## src/rtl/jtpopeye_dwnld_pkg.sv

```systemverilog
// Shared definitions for the Popeye download sequencer: memory map regions,
// FSM state codes and write-enable bit positions.
package jtpopeye_dwnld_pkg;

  typedef enum logic [1:0] {
    IDLE  = 2'd0,
    LOAD  = 2'd1,
    FLUSH = 2'd2,
    DONE  = 2'd3
  } state_t;

  // ioctl address map
  localparam logic [31:0] MAIN_BASE   = 32'h0_0000, MAIN_SIZE   = 32'h8000;
  localparam logic [31:0] OBJ_BASE    = 32'h0_8000, OBJ_SIZE    = 32'h8000;
  localparam logic [31:0] CHAR_BASE   = 32'h1_0000, CHAR_SIZE   = 32'h0800;
  localparam logic [31:0] PALBG_BASE  = 32'h1_0800, PALBG_SIZE  = 32'h0020;
  localparam logic [31:0] PALFG_BASE  = 32'h1_0820, PALFG_SIZE  = 32'h0020;
  localparam logic [31:0] PALOBJ_BASE = 32'h1_0840, PALOBJ_SIZE = 32'h0100;

  // bit positions in the map's 9-bit write one-hot; [7:0] is prom_we, [8] is main_we
  localparam int WE_OBJ0   = 0;
  localparam int WE_CHAR   = 4;
  localparam int WE_PALBG  = 5;
  localparam int WE_PALFG  = 6;
  localparam int WE_PALOBJ = 7;
  localparam int WE_MAIN   = 8;

  function automatic logic in_region(input logic [31:0] a, input logic [31:0] base,
                                     input logic [31:0] size);
    return (a >= base) && (a < base + size);
  endfunction

endpackage

```

## src/rtl/jtpopeye_dwnld_if.sv

```systemverilog
// Download bus: ioctl stream in, memory load bus out.
// Optional chksum signal present when JTPOPEYE_DWNLD_CHKSUM_EN is defined.
interface jtpopeye_dwnld_if #(parameter int AW = 22);
  logic          downloading;
  logic [AW-1:0] ioctl_addr;
  logic [7:0]    ioctl_data;
  logic          ioctl_wr;
  logic [14:0]   prog_addr;
  logic [7:0]    prog_data;
  logic [1:0]    prog_mask;
  logic [7:0]    prom_we;
  logic          main_we;
  logic          rom_ready;
  logic          overflow;
`ifdef JTPOPEYE_DWNLD_CHKSUM_EN
  logic [15:0]   chksum;
`endif

  // framework side
  modport master (
    output downloading, ioctl_addr, ioctl_data, ioctl_wr,
    input  prog_addr, prog_data, prog_mask, prom_we, main_we, rom_ready, overflow
`ifdef JTPOPEYE_DWNLD_CHKSUM_EN
    , input chksum
`endif
  );

  // sequencer side
  modport slave (
    input  downloading, ioctl_addr, ioctl_data, ioctl_wr,
    output prog_addr, prog_data, prog_mask, prom_we, main_we, rom_ready, overflow
`ifdef JTPOPEYE_DWNLD_CHKSUM_EN
    , output chksum
`endif
  );
endinterface

```

## src/rtl/jtpopeye_dwnld_map.sv

```systemverilog
// Combinational address decoder: ioctl byte address -> target write strobe,
// offset inside that region, and an out-of-map flag.
module jtpopeye_dwnld_map
  import jtpopeye_dwnld_pkg::*;
#(
  parameter int AW = 22
) (
  input  logic [AW-1:0] addr,
  output logic [8:0]    we,
  output logic [14:0]   offset,
  output logic          out_of_map
);
  logic [31:0] a;
  assign a = 32'(addr);

  // first matching region wins; regions do not overlap
  always_comb begin
    we         = '0;
    offset     = '0;
    out_of_map = 1'b0;
    if (in_region(a, MAIN_BASE, MAIN_SIZE)) begin
      we[WE_MAIN] = 1'b1;
      offset      = 15'(a - MAIN_BASE);
    end else if (in_region(a, OBJ_BASE, OBJ_SIZE)) begin
      // four 8 kB object PROMs selected by addr[14:13]
      we[WE_OBJ0 +: 4] = 4'b0001 << a[14:13];
      offset           = {2'b00, a[12:0]};
    end else if (in_region(a, CHAR_BASE, CHAR_SIZE)) begin
      we[WE_CHAR] = 1'b1;
      offset      = 15'(a - CHAR_BASE);
    end else if (in_region(a, PALBG_BASE, PALBG_SIZE)) begin
      we[WE_PALBG] = 1'b1;
      offset       = 15'(a - PALBG_BASE);
    end else if (in_region(a, PALFG_BASE, PALFG_SIZE)) begin
      we[WE_PALFG] = 1'b1;
      offset       = 15'(a - PALFG_BASE);
    end else if (in_region(a, PALOBJ_BASE, PALOBJ_SIZE)) begin
      we[WE_PALOBJ] = 1'b1;
      offset        = 15'(a - PALOBJ_BASE);
    end else begin
      out_of_map = 1'b1;
    end
  end
endmodule

```

## src/rtl/jtpopeye_dwnld.sv

```systemverilog
// Download sequencer: converts ioctl write strobes into one-cycle memory
// write pulses, tracks the session (IDLE/LOAD/FLUSH/DONE) and raises
// rom_ready after the post-download flush.
// Optional feature macro: JTPOPEYE_DWNLD_CHKSUM_EN adds a running byte checksum.
module jtpopeye_dwnld
  import jtpopeye_dwnld_pkg::*;
#(
  parameter int FLUSH_CYCLES = 16,
  parameter int AW           = 22
) (
  input logic             clk,
  input logic             rst,
  jtpopeye_dwnld_if.slave bus
);
  localparam int FW = (FLUSH_CYCLES > 1) ? $clog2(FLUSH_CYCLES) : 1;

  state_t        state, state_nx;
  logic [FW-1:0] fcnt;
  logic          wr_l, wr_edge, acc, take, fresh;
  logic [8:0]    map_we;
  logic [14:0]   map_off;
  logic          map_oom;
  logic [16:0]   nbytes;

  logic [14:0]   prog_addr;
  logic [7:0]    prog_data;
  logic [1:0]    prog_mask;
  logic [7:0]    prom_we;
  logic          main_we, rom_ready, overflow;

  jtpopeye_dwnld_map #(.AW(AW)) u_map (
    .addr       (bus.ioctl_addr),
    .we         (map_we),
    .offset     (map_off),
    .out_of_map (map_oom)
  );

  // only a fresh rising strobe while loading counts; a byte arriving as
  // downloading falls is rejected
  assign wr_edge = bus.ioctl_wr & ~wr_l;
  assign acc     = wr_edge & bus.downloading & (state == LOAD);
  assign take    = acc & ~map_oom;
  // start of a new session: per-session state (overflow, counters) clears
  assign fresh   = (state == IDLE || state == DONE) && (state_nx == LOAD);

  // strobe history for edge detection
  always_ff @(posedge clk or posedge rst)
    if (rst) wr_l <= 1'b0;
    else     wr_l <= bus.ioctl_wr;

  // state register
  always_ff @(posedge clk or posedge rst)
    if (rst) state <= IDLE;
    else     state <= state_nx;

  // next-state logic
  always_comb begin
    state_nx = state;
    case (state)
      IDLE:    if (bus.downloading) state_nx = LOAD;
      LOAD:    if (!bus.downloading) state_nx = FLUSH;
      FLUSH:   if (bus.downloading) state_nx = LOAD;
               else if (fcnt == '0) state_nx = DONE;
      DONE:    if (bus.downloading) state_nx = LOAD;
      default: state_nx = IDLE;
    endcase
  end

  // flush down-counter, reloaded on every entry into FLUSH
  always_ff @(posedge clk or posedge rst)
    if (rst)                                       fcnt <= '0;
    else if (state_nx == FLUSH && state != FLUSH)  fcnt <= FW'(FLUSH_CYCLES - 1);
    else if (state == FLUSH && fcnt != '0)         fcnt <= fcnt - 1'b1;

  // registered load bus: strobes live one cycle, address/data/mask hold
  always_ff @(posedge clk or posedge rst)
    if (rst) begin
      prog_addr <= '0;
      prog_data <= '0;
      prog_mask <= '0;
      prom_we   <= '0;
      main_we   <= 1'b0;
      rom_ready <= 1'b0;
      overflow  <= 1'b0;
    end else begin
      prom_we   <= '0;
      main_we   <= 1'b0;
      rom_ready <= (state_nx == DONE);
      if (take) begin
        prom_we   <= map_we[WE_PALOBJ:WE_OBJ0];
        main_we   <= map_we[WE_MAIN];
        prog_addr <= map_off;
        prog_data <= bus.ioctl_data;
        prog_mask <= bus.ioctl_addr[0] ? 2'b01 : 2'b10;
      end
      if (fresh)            overflow <= 1'b0;
      else if (acc & map_oom) overflow <= 1'b1;
    end

  // saturating count of accepted in-map bytes
  always_ff @(posedge clk or posedge rst)
    if (rst)                        nbytes <= '0;
    else if (fresh)                 nbytes <= '0;
    else if (take && nbytes != '1)  nbytes <= nbytes + 17'd1;

  assign bus.prog_addr = prog_addr;
  assign bus.prog_data = prog_data;
  assign bus.prog_mask = prog_mask;
  assign bus.prom_we   = prom_we;
  assign bus.main_we   = main_we;
  assign bus.rom_ready = rom_ready;
  assign bus.overflow  = overflow;

`ifdef JTPOPEYE_DWNLD_CHKSUM_EN
  logic [15:0] sum;
  // running sum; only LOAD accepts bytes, so it freezes from FLUSH onward
  always_ff @(posedge clk or posedge rst)
    if (rst)        sum <= '0;
    else if (fresh) sum <= '0;
    else if (take)  sum <= sum + 16'(bus.ioctl_data);
  assign bus.chksum = sum;
`endif
endmodule

```

## src/flat_wrapper.sv

```systemverilog
// flat-port wrapper written by rule: the top's interface ports become plain ports
module jtpopeye_dwnld_flat import jtpopeye_dwnld_pkg::*;
#(
  parameter int FLUSH_CYCLES = 16,
  parameter int AW           = 22
)
  (clk, rst, bus_downloading, bus_ioctl_addr, bus_ioctl_data, bus_ioctl_wr, bus_prog_addr, bus_prog_data, bus_prog_mask, bus_prom_we, bus_main_we, bus_rom_ready, bus_overflow);
  jtpopeye_dwnld_if #(.AW(AW)) bus_i ();
  input logic clk;
  input logic rst;
  input wire logic [$bits(bus_i.downloading)-1:0] bus_downloading;
  input wire logic [$bits(bus_i.ioctl_addr)-1:0] bus_ioctl_addr;
  input wire logic [$bits(bus_i.ioctl_data)-1:0] bus_ioctl_data;
  input wire logic [$bits(bus_i.ioctl_wr)-1:0] bus_ioctl_wr;
  output wire logic [$bits(bus_i.prog_addr)-1:0] bus_prog_addr;
  output wire logic [$bits(bus_i.prog_data)-1:0] bus_prog_data;
  output wire logic [$bits(bus_i.prog_mask)-1:0] bus_prog_mask;
  output wire logic [$bits(bus_i.prom_we)-1:0] bus_prom_we;
  output wire logic [$bits(bus_i.main_we)-1:0] bus_main_we;
  output wire logic [$bits(bus_i.rom_ready)-1:0] bus_rom_ready;
  output wire logic [$bits(bus_i.overflow)-1:0] bus_overflow;
  assign bus_i.downloading = bus_downloading;
  assign bus_i.ioctl_addr = bus_ioctl_addr;
  assign bus_i.ioctl_data = bus_ioctl_data;
  assign bus_i.ioctl_wr = bus_ioctl_wr;
  assign bus_prog_addr = bus_i.prog_addr;
  assign bus_prog_data = bus_i.prog_data;
  assign bus_prog_mask = bus_i.prog_mask;
  assign bus_prom_we = bus_i.prom_we;
  assign bus_main_we = bus_i.main_we;
  assign bus_rom_ready = bus_i.rom_ready;
  assign bus_overflow = bus_i.overflow;
  jtpopeye_dwnld #(.FLUSH_CYCLES(FLUSH_CYCLES), .AW(AW)) u_core (.clk(clk), .rst(rst), .bus(bus_i));
endmodule
```

## config.mk

```make
export PLATFORM = asap7
export DESIGN_NAME = jtpopeye_dwnld_flat
export DESIGN_NICKNAME = d
export VERILOG_FILES = /design/src/rtl/jtpopeye_dwnld_pkg.sv /design/src/rtl/jtpopeye_dwnld_if.sv /design/src/rtl/jtpopeye_dwnld_map.sv /design/src/rtl/jtpopeye_dwnld.sv /design/src/flat_wrapper.sv
export SDC_FILE = /design/constraint.sdc
export NUM_CORES = 1
export LEC_CHECK = 0
export BUFFER_PORTS_ARGS = -buffer_cell BUFx2_ASAP7_75t_R
export CAP_MARGIN = 25
export CORE_AREA = 1 1 9.1 9.3
export CORNER = TC
export CTS_CLUSTER_DIAMETER = 10
export CTS_CLUSTER_SIZE = 16
export DETAILED_ROUTE_END_ITERATION = 7
export DIE_AREA = 0 0 10.1 10.3
export PLACE_DENSITY_LB_ADDON = 0.15
export REMOVE_ABC_BUFFERS = 1
export SYNTH_ARGS = -nofsm -noshare
export SYNTH_HDL_FRONTEND = slang
export SYNTH_HIERARCHICAL = 1
export SYNTH_MINIMUM_KEEP_SIZE = 0
export SYNTH_SLANG_ARGS = --single-unit
```

## constraint.sdc

```tcl
# times in ps, capacitances in fF
create_clock -name clk -period 387 [get_ports clk]
set_input_delay 77.4 -clock clk [delete_from_list [all_inputs] [get_ports clk]]
set_output_delay 77.4 -clock clk [all_outputs]
set_load 5 [all_outputs]
```

==> results of run 1 <==
==> cells in the mapped netlist <==
library cell and n:
INVx3 1, OR5x1 25, TIEHIx1 1, OA31x2 1, OR2x2 2, BUFx2 10, DFFASRHQNx1 43, OR4x2 1
AND4x2 1, AO21x1 6, OR3x1 5, AND2x2 23, BUFx6f 3, AO32x1 1, NOR3x1 1, INVx1 51
OR4x1 2, AND3x1 5, NAND3x1 2, OAI21x1 2, NAND2x1 3, OR5x2 1, AO221x2 1, OR3x2 1
AND5x1 2, NOR2x1 6, AO221x1 2, OA21x2 32, AND4x1 5
==> placed cells by master (no fill, tap or decap), drive strengths merged <==
cell type,synthesis,routed
NOR3,1,1
BUF,13,85
AO221,3,3
DFFASRHQN,43,43
TIEHI,1,43
AND4,6,6
INV,52,52
AND2,23,23
NAND3,2,2
OAI21,2,2
AO21,6,6
NAND2,3,3
OR5,26,26
AND3,5,5
OR3,6,6
OR2,2,2
OR4,3,3
AO32,1,1
OA21,32,32
AND5,2,2
NOR2,6,6
OA31,1,1
==> final timing paths <==
check                                      startpoint                                  end  slack, ps  cells past startpoint
max                                bus_ioctl_addr[13]  u_core/bus.prog_data[4]$_DFFE_PP0P_         72                     10
min                                      bus_ioctl_wr                u_core/wr_l$_DFF_PP0_         24                      1
max reg2reg                 u_core/state[1]$_DFF_PP0_  u_core/bus.prog_data[0]$_DFFE_PP0P_        114                      4
min reg2reg                u_core/fcnt[3]$_DFFE_PP0P_           u_core/fcnt[3]$_DFFE_PP0P_         65                      1
max in group asynchronous                         rst            u_core/state[0]$_DFF_PP0_        282                      2
min in group asynchronous                         rst         u_core/bus.main_we$_DFF_PP0_         57                      2
==> area by class of cell <==
class	instances	area, µm²
fillers	391	22.89
flip-flops and latches	43	16.30
multi-input cells	130	13.47
repair buffers	77	5.847
inverters	52	2.318
tie cells	43	1.881
well taps	60	1.750
clock buffers	8	0.7144
==> worst max-delay path, cell delays in order <==
cell	delay, ps
BUFx2	22
OR4x2	48
OA21x2	30
OA21x2	25
NOR2x1	13
INVx1	12
INVx1	10
AND4x2	55
BUFx6f	30
OA21x2	24
==> per-stage QoR <==
step / worst slack [ps] / utilization / setup TNS (ps) / instance area, µm² / std cells
after CTS: 74.49 / 0.6488 / 0 / 42.28 / 413
after global placement: 21.32 / 0.6378 / 0 / 41.57 / 405
after floorplan: -26.46 / - / -883.2 / 33.96 / 268
after global routing: 68.10 / 0.6488 / 0 / 42.28 / 413
after detailed placement: 16.61 / 0.6378 / 0 / 41.57 / 405
final: 71.63 / 0.6488 / 0 / 42.28 / 413
==> cells by family (layout without fill, tap and decap cells) <==
logic type | count (synthesis) | count (layout) | synth area share
DFF | 43 | 43 | 0.4897
buffers and inverters | 65 | 137 | 0.1042
other | 1 | 43 | 0.001314
AOI/OAI and AO/OA | 45 | 45 | 0.1445
and+or+nand+nor | 85 | 85 | 0.2602
==> metal layers <==
| layer | up-vias | share of wire | GRT usage | wire length [µm] |
|---|---|---|---|---|
| M4 | 38 | 0.11 | 0.03742 | 75 |
| M3 | 155 | 0.50 | 0.1720 | 336 |
| M2 | 1394 | 0.34 | 0.1662 | 229 |
| M6 | 0 | 0 | 0 | 0 |
| M1 | 1003 | - | - | - |
| M5 | 0 | 0.050 | 0.03536 | 34 |
| M7 | - | 0 | 0 | 0 |
==> flip-flops by register name, indices dropped and copies added (netlist names) <==
name,cells
u_core/bus.prog_mask,2
u_core/bus.prom_we,8
u_core/bus.rom_ready,1
u_core/bus.prog_data,8
u_core/state,2
u_core/bus.overflow,1
u_core/bus.prog_addr,15
u_core/fcnt,4
u_core/wr_l,1
u_core/bus.main_we,1
==> report_power, final <==
| group | total, W | internal, W | switching [W] |
|---|---|---|---|
| Sequential | 0.0000947 | 0.0000899 | 0.00000489 |
| Clock | 0.0000690 | 0.0000290 | 0.0000400 |
| Combinational | 0.0000511 | 0.0000193 | 0.0000318 |
==> reports/qor.txt, run 1 <==
Die Y: 10.30 µm
Starting DRT DRC Count: 69
Area contributors post-synth: DFFASRHQNx1, OA21x2, OR5x1
count of final hold-check violations: 0
Via density: 6.271
final antenna-violating net count: 0
Mapped Cells: 239
Area Growth Syn to Fin: 27.03%
crit path DAT: 352 ps
total track usage: 0.08395
Final Max Slew Viols: 0
CTS resizes: 0
row cnt: 30
Yosys cell types: 29
share of cells above drive strength 1: 0.4249
Hold Crit Class: in2reg
Post-CTS Setup Inserts: 0
cts bufs inserted: 5
hpwl dp: 507 µm
Synth Register Bits: 43
grt total ovfl: 0
synth warn: 34
clk sink count: 43
clock skew: 4.789 ps
Worst Path Required: 423 ps
Power Dens Cells: 5081 mW/mm²
CTS tree: done
Die ar.: 104.0 µm²
max-cap viol count: 0
initial core utilization: 0.5107
post-synthesis sequential area ratio: 0.4897
Max Fclk: 3.171 GHz
Max-slew headroom: 0.3979
synthesized cell area: 33.29 µm²
Synth top area share: 0.4897
LEAKAGE: 32.56 nW
Critical Path Fanout Max: 12
via count: 2590
final setup fails: 0
Max Buffers Root-to-Sink: 2
Ant. Diodes: 0
first-pass GRT wire length: 1142 µm
area leader, netlist: DFFASRHQNx1
Fin Hold WS: 23.90 ps
largest net degree at the start of global routing: 44
area of the core: 65.17 µm²
DR WL/cell: 1.637 µm
Peak supply drop: 1.564 mV
DRC: 0
fin crit share: 0.8149
Clock transition at path regs: 34 ps
Clk Latency, worst-skew pair: 53 ps
status: completed
Horiz. Die Dim: 10.10 µm
H-Tree Depth: 2
fin crit period: 315.4 ps
port bufs: 69
IO Pins: 70
Setup crit start kind: primary input
mean post-synth cell area: 0.1393 µm²
Setup CP Type: in2reg
Overall Power: 0.0002148 W
cts hold-fix bufs: 0
unrepaired setup endpoints after global routing: false
root buffer selected by CTS: BUFx2
Slew @ Worst Pin: 192.7 ps
vias in the first global route: 2571
nets@finish: 386
DRT Wirelength: 676 µm
gp weighted congestion: 0.5327
First-pass DRT Iterations: 4
Critical Path End Type: flop
(Power assumes the default switching activity.)
==> run 2: changes to the inputs <==
--- a/config.mk
+++ b/config.mk
@@ -5,14 +5,15 @@
 export SDC_FILE = /design/constraint.sdc
 export NUM_CORES = 1
 export LEC_CHECK = 0
+export ABC_AREA = 1
 export BUFFER_PORTS_ARGS = -buffer_cell BUFx2_ASAP7_75t_R
 export CAP_MARGIN = 25
-export CORE_AREA = 1 1 9.1 9.3
+export CORE_AREA = 1 1 10.1 10.3
 export CORNER = TC
 export CTS_CLUSTER_DIAMETER = 10
 export CTS_CLUSTER_SIZE = 16
 export DETAILED_ROUTE_END_ITERATION = 7
-export DIE_AREA = 0 0 10.1 10.3
+export DIE_AREA = 0 0 11.1 11.3
 export PLACE_DENSITY_LB_ADDON = 0.15
 export REMOVE_ABC_BUFFERS = 1
 export SYNTH_ARGS = -nofsm -noshare
==> constraint.sdc (replaced) <==
# times in ps, capacitances in fF
create_clock -name clk -period 320 [get_ports clk]
set_input_delay 64 -clock clk [delete_from_list [all_inputs] [get_ports clk]]
set_output_delay 64 -clock clk [all_outputs]
set_load 5 [all_outputs]
==> run 2 against run 1 <==
  * First-iteration DRC count fell by 5.8%
  * Cell count is 18% higher
  * Core utilization up 0.90 points
  * Count of clock-buffer cells in the layout decreased by 1
  * Global-route usage fell by 1.1 points
  * Largest cell class is now multi-input combinational cells
  * Synthesized area grew 38%
  * Critical endpoint is now u_core/bus.prom_we[5]$_DFF_PP0_
  * Non-clock buffer count grew 2
  * Sequential share of layout area is 8.8 points lower
  * Largest power group unchanged
==> reports/qor.txt, run 2 <==
DR WL M3: 352 µm (+4.8%)
Largest register FFs: 15 (unchanged)
count of final hold-check violations: 0 (unchanged)
Synth top area share: 0.3548 (-0.1349)
Power Dens Cells: 4845 mW/mm² (-4.6%)
Critical Path End Type: flop
TNS Setup: 0 ps (unchanged)
Post-CTS Setup Inserts: 0 (unchanged)
Mapped Cells: 303 (+27%)
DR WL/cell: 1.422 µm (-13%)
Biggest register: u_core/bus.prog_addr
Area contributors post-synth: DFFASRHQNx1, NAND3x2, NAND2x2
initial core utilization: 0.5517 (+0.04092)
Post-synth top cells: INVx1, DFFASRHQNx1, OAI21x1, NAND2x2, NAND3x2
crit path DAT: 300 ps (-52 ps)
status: completed
synthesized cell area: 45.94 µm² (+38%)
Hold Crit Class: in2reg
clk sink count: 43 (unchanged)
port bufs: 69 (unchanged)
gp weighted congestion: 0.5259 (-1.3%)
Synth Register Bits: 43 (unchanged)
Peak supply drop: 1.900 mV (+21%)
CTS tree: done
placed cells: 480 (+19%)
DRT Wirelength: 694 µm (+2.7%)
fin crit period: 262.5 ps
LEAKAGE: 41.11 nW (+26%)
main combinational cell family by area after synthesis: simple AND/OR/NAND/NOR gates
Clock transition at path regs: 40 ps (+5 ps)
FF/Latch Area: 16.30 µm² (unchanged)
Worst Path Required: 357 ps (-66 ps)
vias in the first global route: 2702 (+5.1%)
H-Tree Depth: 2 (unchanged)
largest net degree at the start of global routing: 44 (unchanged)
adder-cell share of the synthesized area: 0 (unchanged)
commonest cells after routing, fill and taps aside: BUFx2, INVx1, DFFASRHQNx1, TIEHIx1, OAI21x1
Die ar.: 125.4 µm² (+21%)
Critical Path Fanout Max: 35 (+23)
Die Y: 11.30 µm (+9.7%)
Starting DRT DRC Count: 65 (-5.8%)
commonest non-fill, non-tap cell in the layout: BUFx2
Horiz. Die Dim: 11.10 µm (+9.9%)
total track usage: 0.07344 (-0.01050)
fin crit share: 0.8202
synth warn: 34 (unchanged)
nets@finish: 453 (+17%)
IO Pins: 70 (unchanged)
Slew @ Worst Pin: 185.0 ps (-7.695 ps)
cts hold-fix bufs: 0 (unchanged)
clock skew: 5.031 ps (+0.2425 ps)
Clk Latency, worst-skew pair: 55 ps (about the same)
Overall Power: 0.0002654 W (+24%)
top flop regs: u_core/bus.prog_addr: 15 flops, u_core/bus.prog_data: 8 flops, u_core/bus.prom_we: 8 flops
Yosys cell types: 30 (+3.4%)
Max-slew headroom: 0.4219 (+0.02405)
post-synthesis sequential area ratio: 0.3548 (-0.1349)
routed wl M4: 59 µm (-21%)
# fillers: 452 (+16%)
hpwl dp: 570.2 µm (+12%)
DRC: 0 (unchanged)
First-pass DRT Iterations: 2 (-2)
Max Buffers Root-to-Sink: 2 (unchanged)
Via density: 5.578 (-11%)
area of the core: 83.28 µm² (+28%)
count leader, synth: INVx1
via count: 2722 (+5.1%)
row cnt: 34 (+13%)
CP max stage cell: DFFASRHQNx1
area of the multi-input gates: 24.39 µm² (+81%)
CP max stage delay: 86 ps (+31 ps)
grt total ovfl: 0 (unchanged)
final setup fails: 0 (unchanged)
DRT M2 WL: 252 µm (+10%)
CTS resizes: 0 (unchanged)
post-synthesis compound-gate area fraction: 0.1355 (-0.009034)
crit path buf inv count: 2 (-2)
DR top layer: M5
max-cap viol count: 0 (unchanged)
mean post-synth cell area: 0.1516 µm² (+8.9%)
fin cells: 488 (+18%)
Max Fclk: 3.810 GHz
cts bufs inserted: 5 (unchanged)
final antenna-violating net count: 0 (unchanged)
Crit path max-delay family: flip-flops
Synth Flop Type: DFFASRHQNx1
root buffer selected by CTS: BUFx2
Setup crit start kind: flop
Ant. Diodes: 0 (unchanged)
share of cells above drive strength 1: 0.4095 (-0.01541)
FFs w/ async S/R, synth: 1.000 (unchanged)
XOR/XNOR Fraction of Synth Area: 0.006982 (+0.006982)
Setup CP Type: reg2reg
area leader, netlist: DFFASRHQNx1
crit path cell chain: INVx4, NAND2x2, NOR2x2, BUFx10, AND3x1
Final Max Slew Viols: 0 (unchanged)
unrepaired setup endpoints after global routing: false
Simple-Gate Fraction of Synth Area: 0.3884 (+0.1283)
Area Growth Syn to Fin: 19.23%
Fin Hold WS: 9.327 ps (-14.57 ps)
first-pass GRT wire length: 1199 µm (+5.0%)
==> run 2: cell count changes in the layout (fill, tap and decap cells not counted), moves of 8 or more <==
cell,change
OR5x1,-25
NAND2x2,+28
AND2x2,-12
AOI21x1,+8
NAND3x2,+21
OA21x2,-31
NAND2x1,+12
NOR2x1,+8
AND3x1,+12
OAI21x1,+33
==> run 2: power breakdown <==
part           leakage [nW]  internal, W  switching, W
Combinational          33.7    0.0000230     0.0000432
Clock                 0.964    0.0000407     0.0000512
Sequential             6.41     0.000102    0.00000529
Total                  41.1     0.000166     0.0000996
==> run 2: cell type report <==
class,instances,area share
Clock buffer,7,0.01357
Clock inverter,1,0.001331
Inverter,66,0.05749
Multi-Input combinational cell,181,0.4453
Sequential cell,43,0.2976
Tap cell,68,0.03620
Tie cell,43,0.03434
Timing Repair Buffer,79,0.1142
==> run 2: layer usage <==
| layer | track usage | up-vias |
|---|---|---|
| M6 | 0 | 0 |
| M3 | 0.1515 | 120 |
| M1 | - | 1108 |
| M5 | 0.02457 | 0 |
| M7 | 0 | - |
| M2 | 0.1536 | 1458 |
| M4 | 0.02971 | 36 |
==> run 2: cell families (layout without fill, tap and decap cells) <==
| logic type | count (synthesis) | in the layout |
|---|---|---|
| xor gates and xnor gates | 2 | 2 |
| other | 1 | 43 |
| DFF | 43 | 43 |
| and+or+nand+nor | 124 | 124 |
| AOI/OAI and AO/OA | 55 | 55 |
| buffers and inverters | 78 | 153 |
==> run 2: worst paths after layout <==
path	slack (ps)	end	cells after the start	startpoint
max in group asynchronous	233	u_core/bus.prog_data[3]$_DFFE_PP0P_	2	rst
min in group asynchronous	46	u_core/bus.prog_addr[13]$_DFFE_PP0P_	2	rst
setup / recovery	58	u_core/bus.prom_we[5]$_DFF_PP0_	5	u_core/state[0]$_DFF_PP0_
hold / removal	9	u_core/wr_l$_DFF_PP0_	1	bus_ioctl_wr
setup reg to reg	58	u_core/bus.prom_we[5]$_DFF_PP0_	5	u_core/state[0]$_DFF_PP0_
hold reg to reg	56	u_core/bus.overflow$_DFFE_PP0P_	1	u_core/bus.overflow$_DFFE_PP0P_
==> run 2: through the flow <==
| step | setup WS, ps | cell area (µm²) | utilization |
|---|---|---|---|
| finish | 57.54 | 54.78 | 0.6577 |
| global route | 51.78 | 54.78 | 0.6577 |
| CTS | 67.33 | 54.78 | 0.6577 |
| detailed placement | 14.33 | 53.96 | 0.6479 |
| global placement | 17.64 | 53.96 | 0.6479 |
| floorplan | -210.8 | 45.71 | - |
==> run 2: worst reg2reg max path: stages (launching register included) <==
cell and delay [ps]:
DFFASRHQNx1 86, INVx4 19, NAND2x2 17, NOR2x2 14, BUFx10 38, AND3x1 71
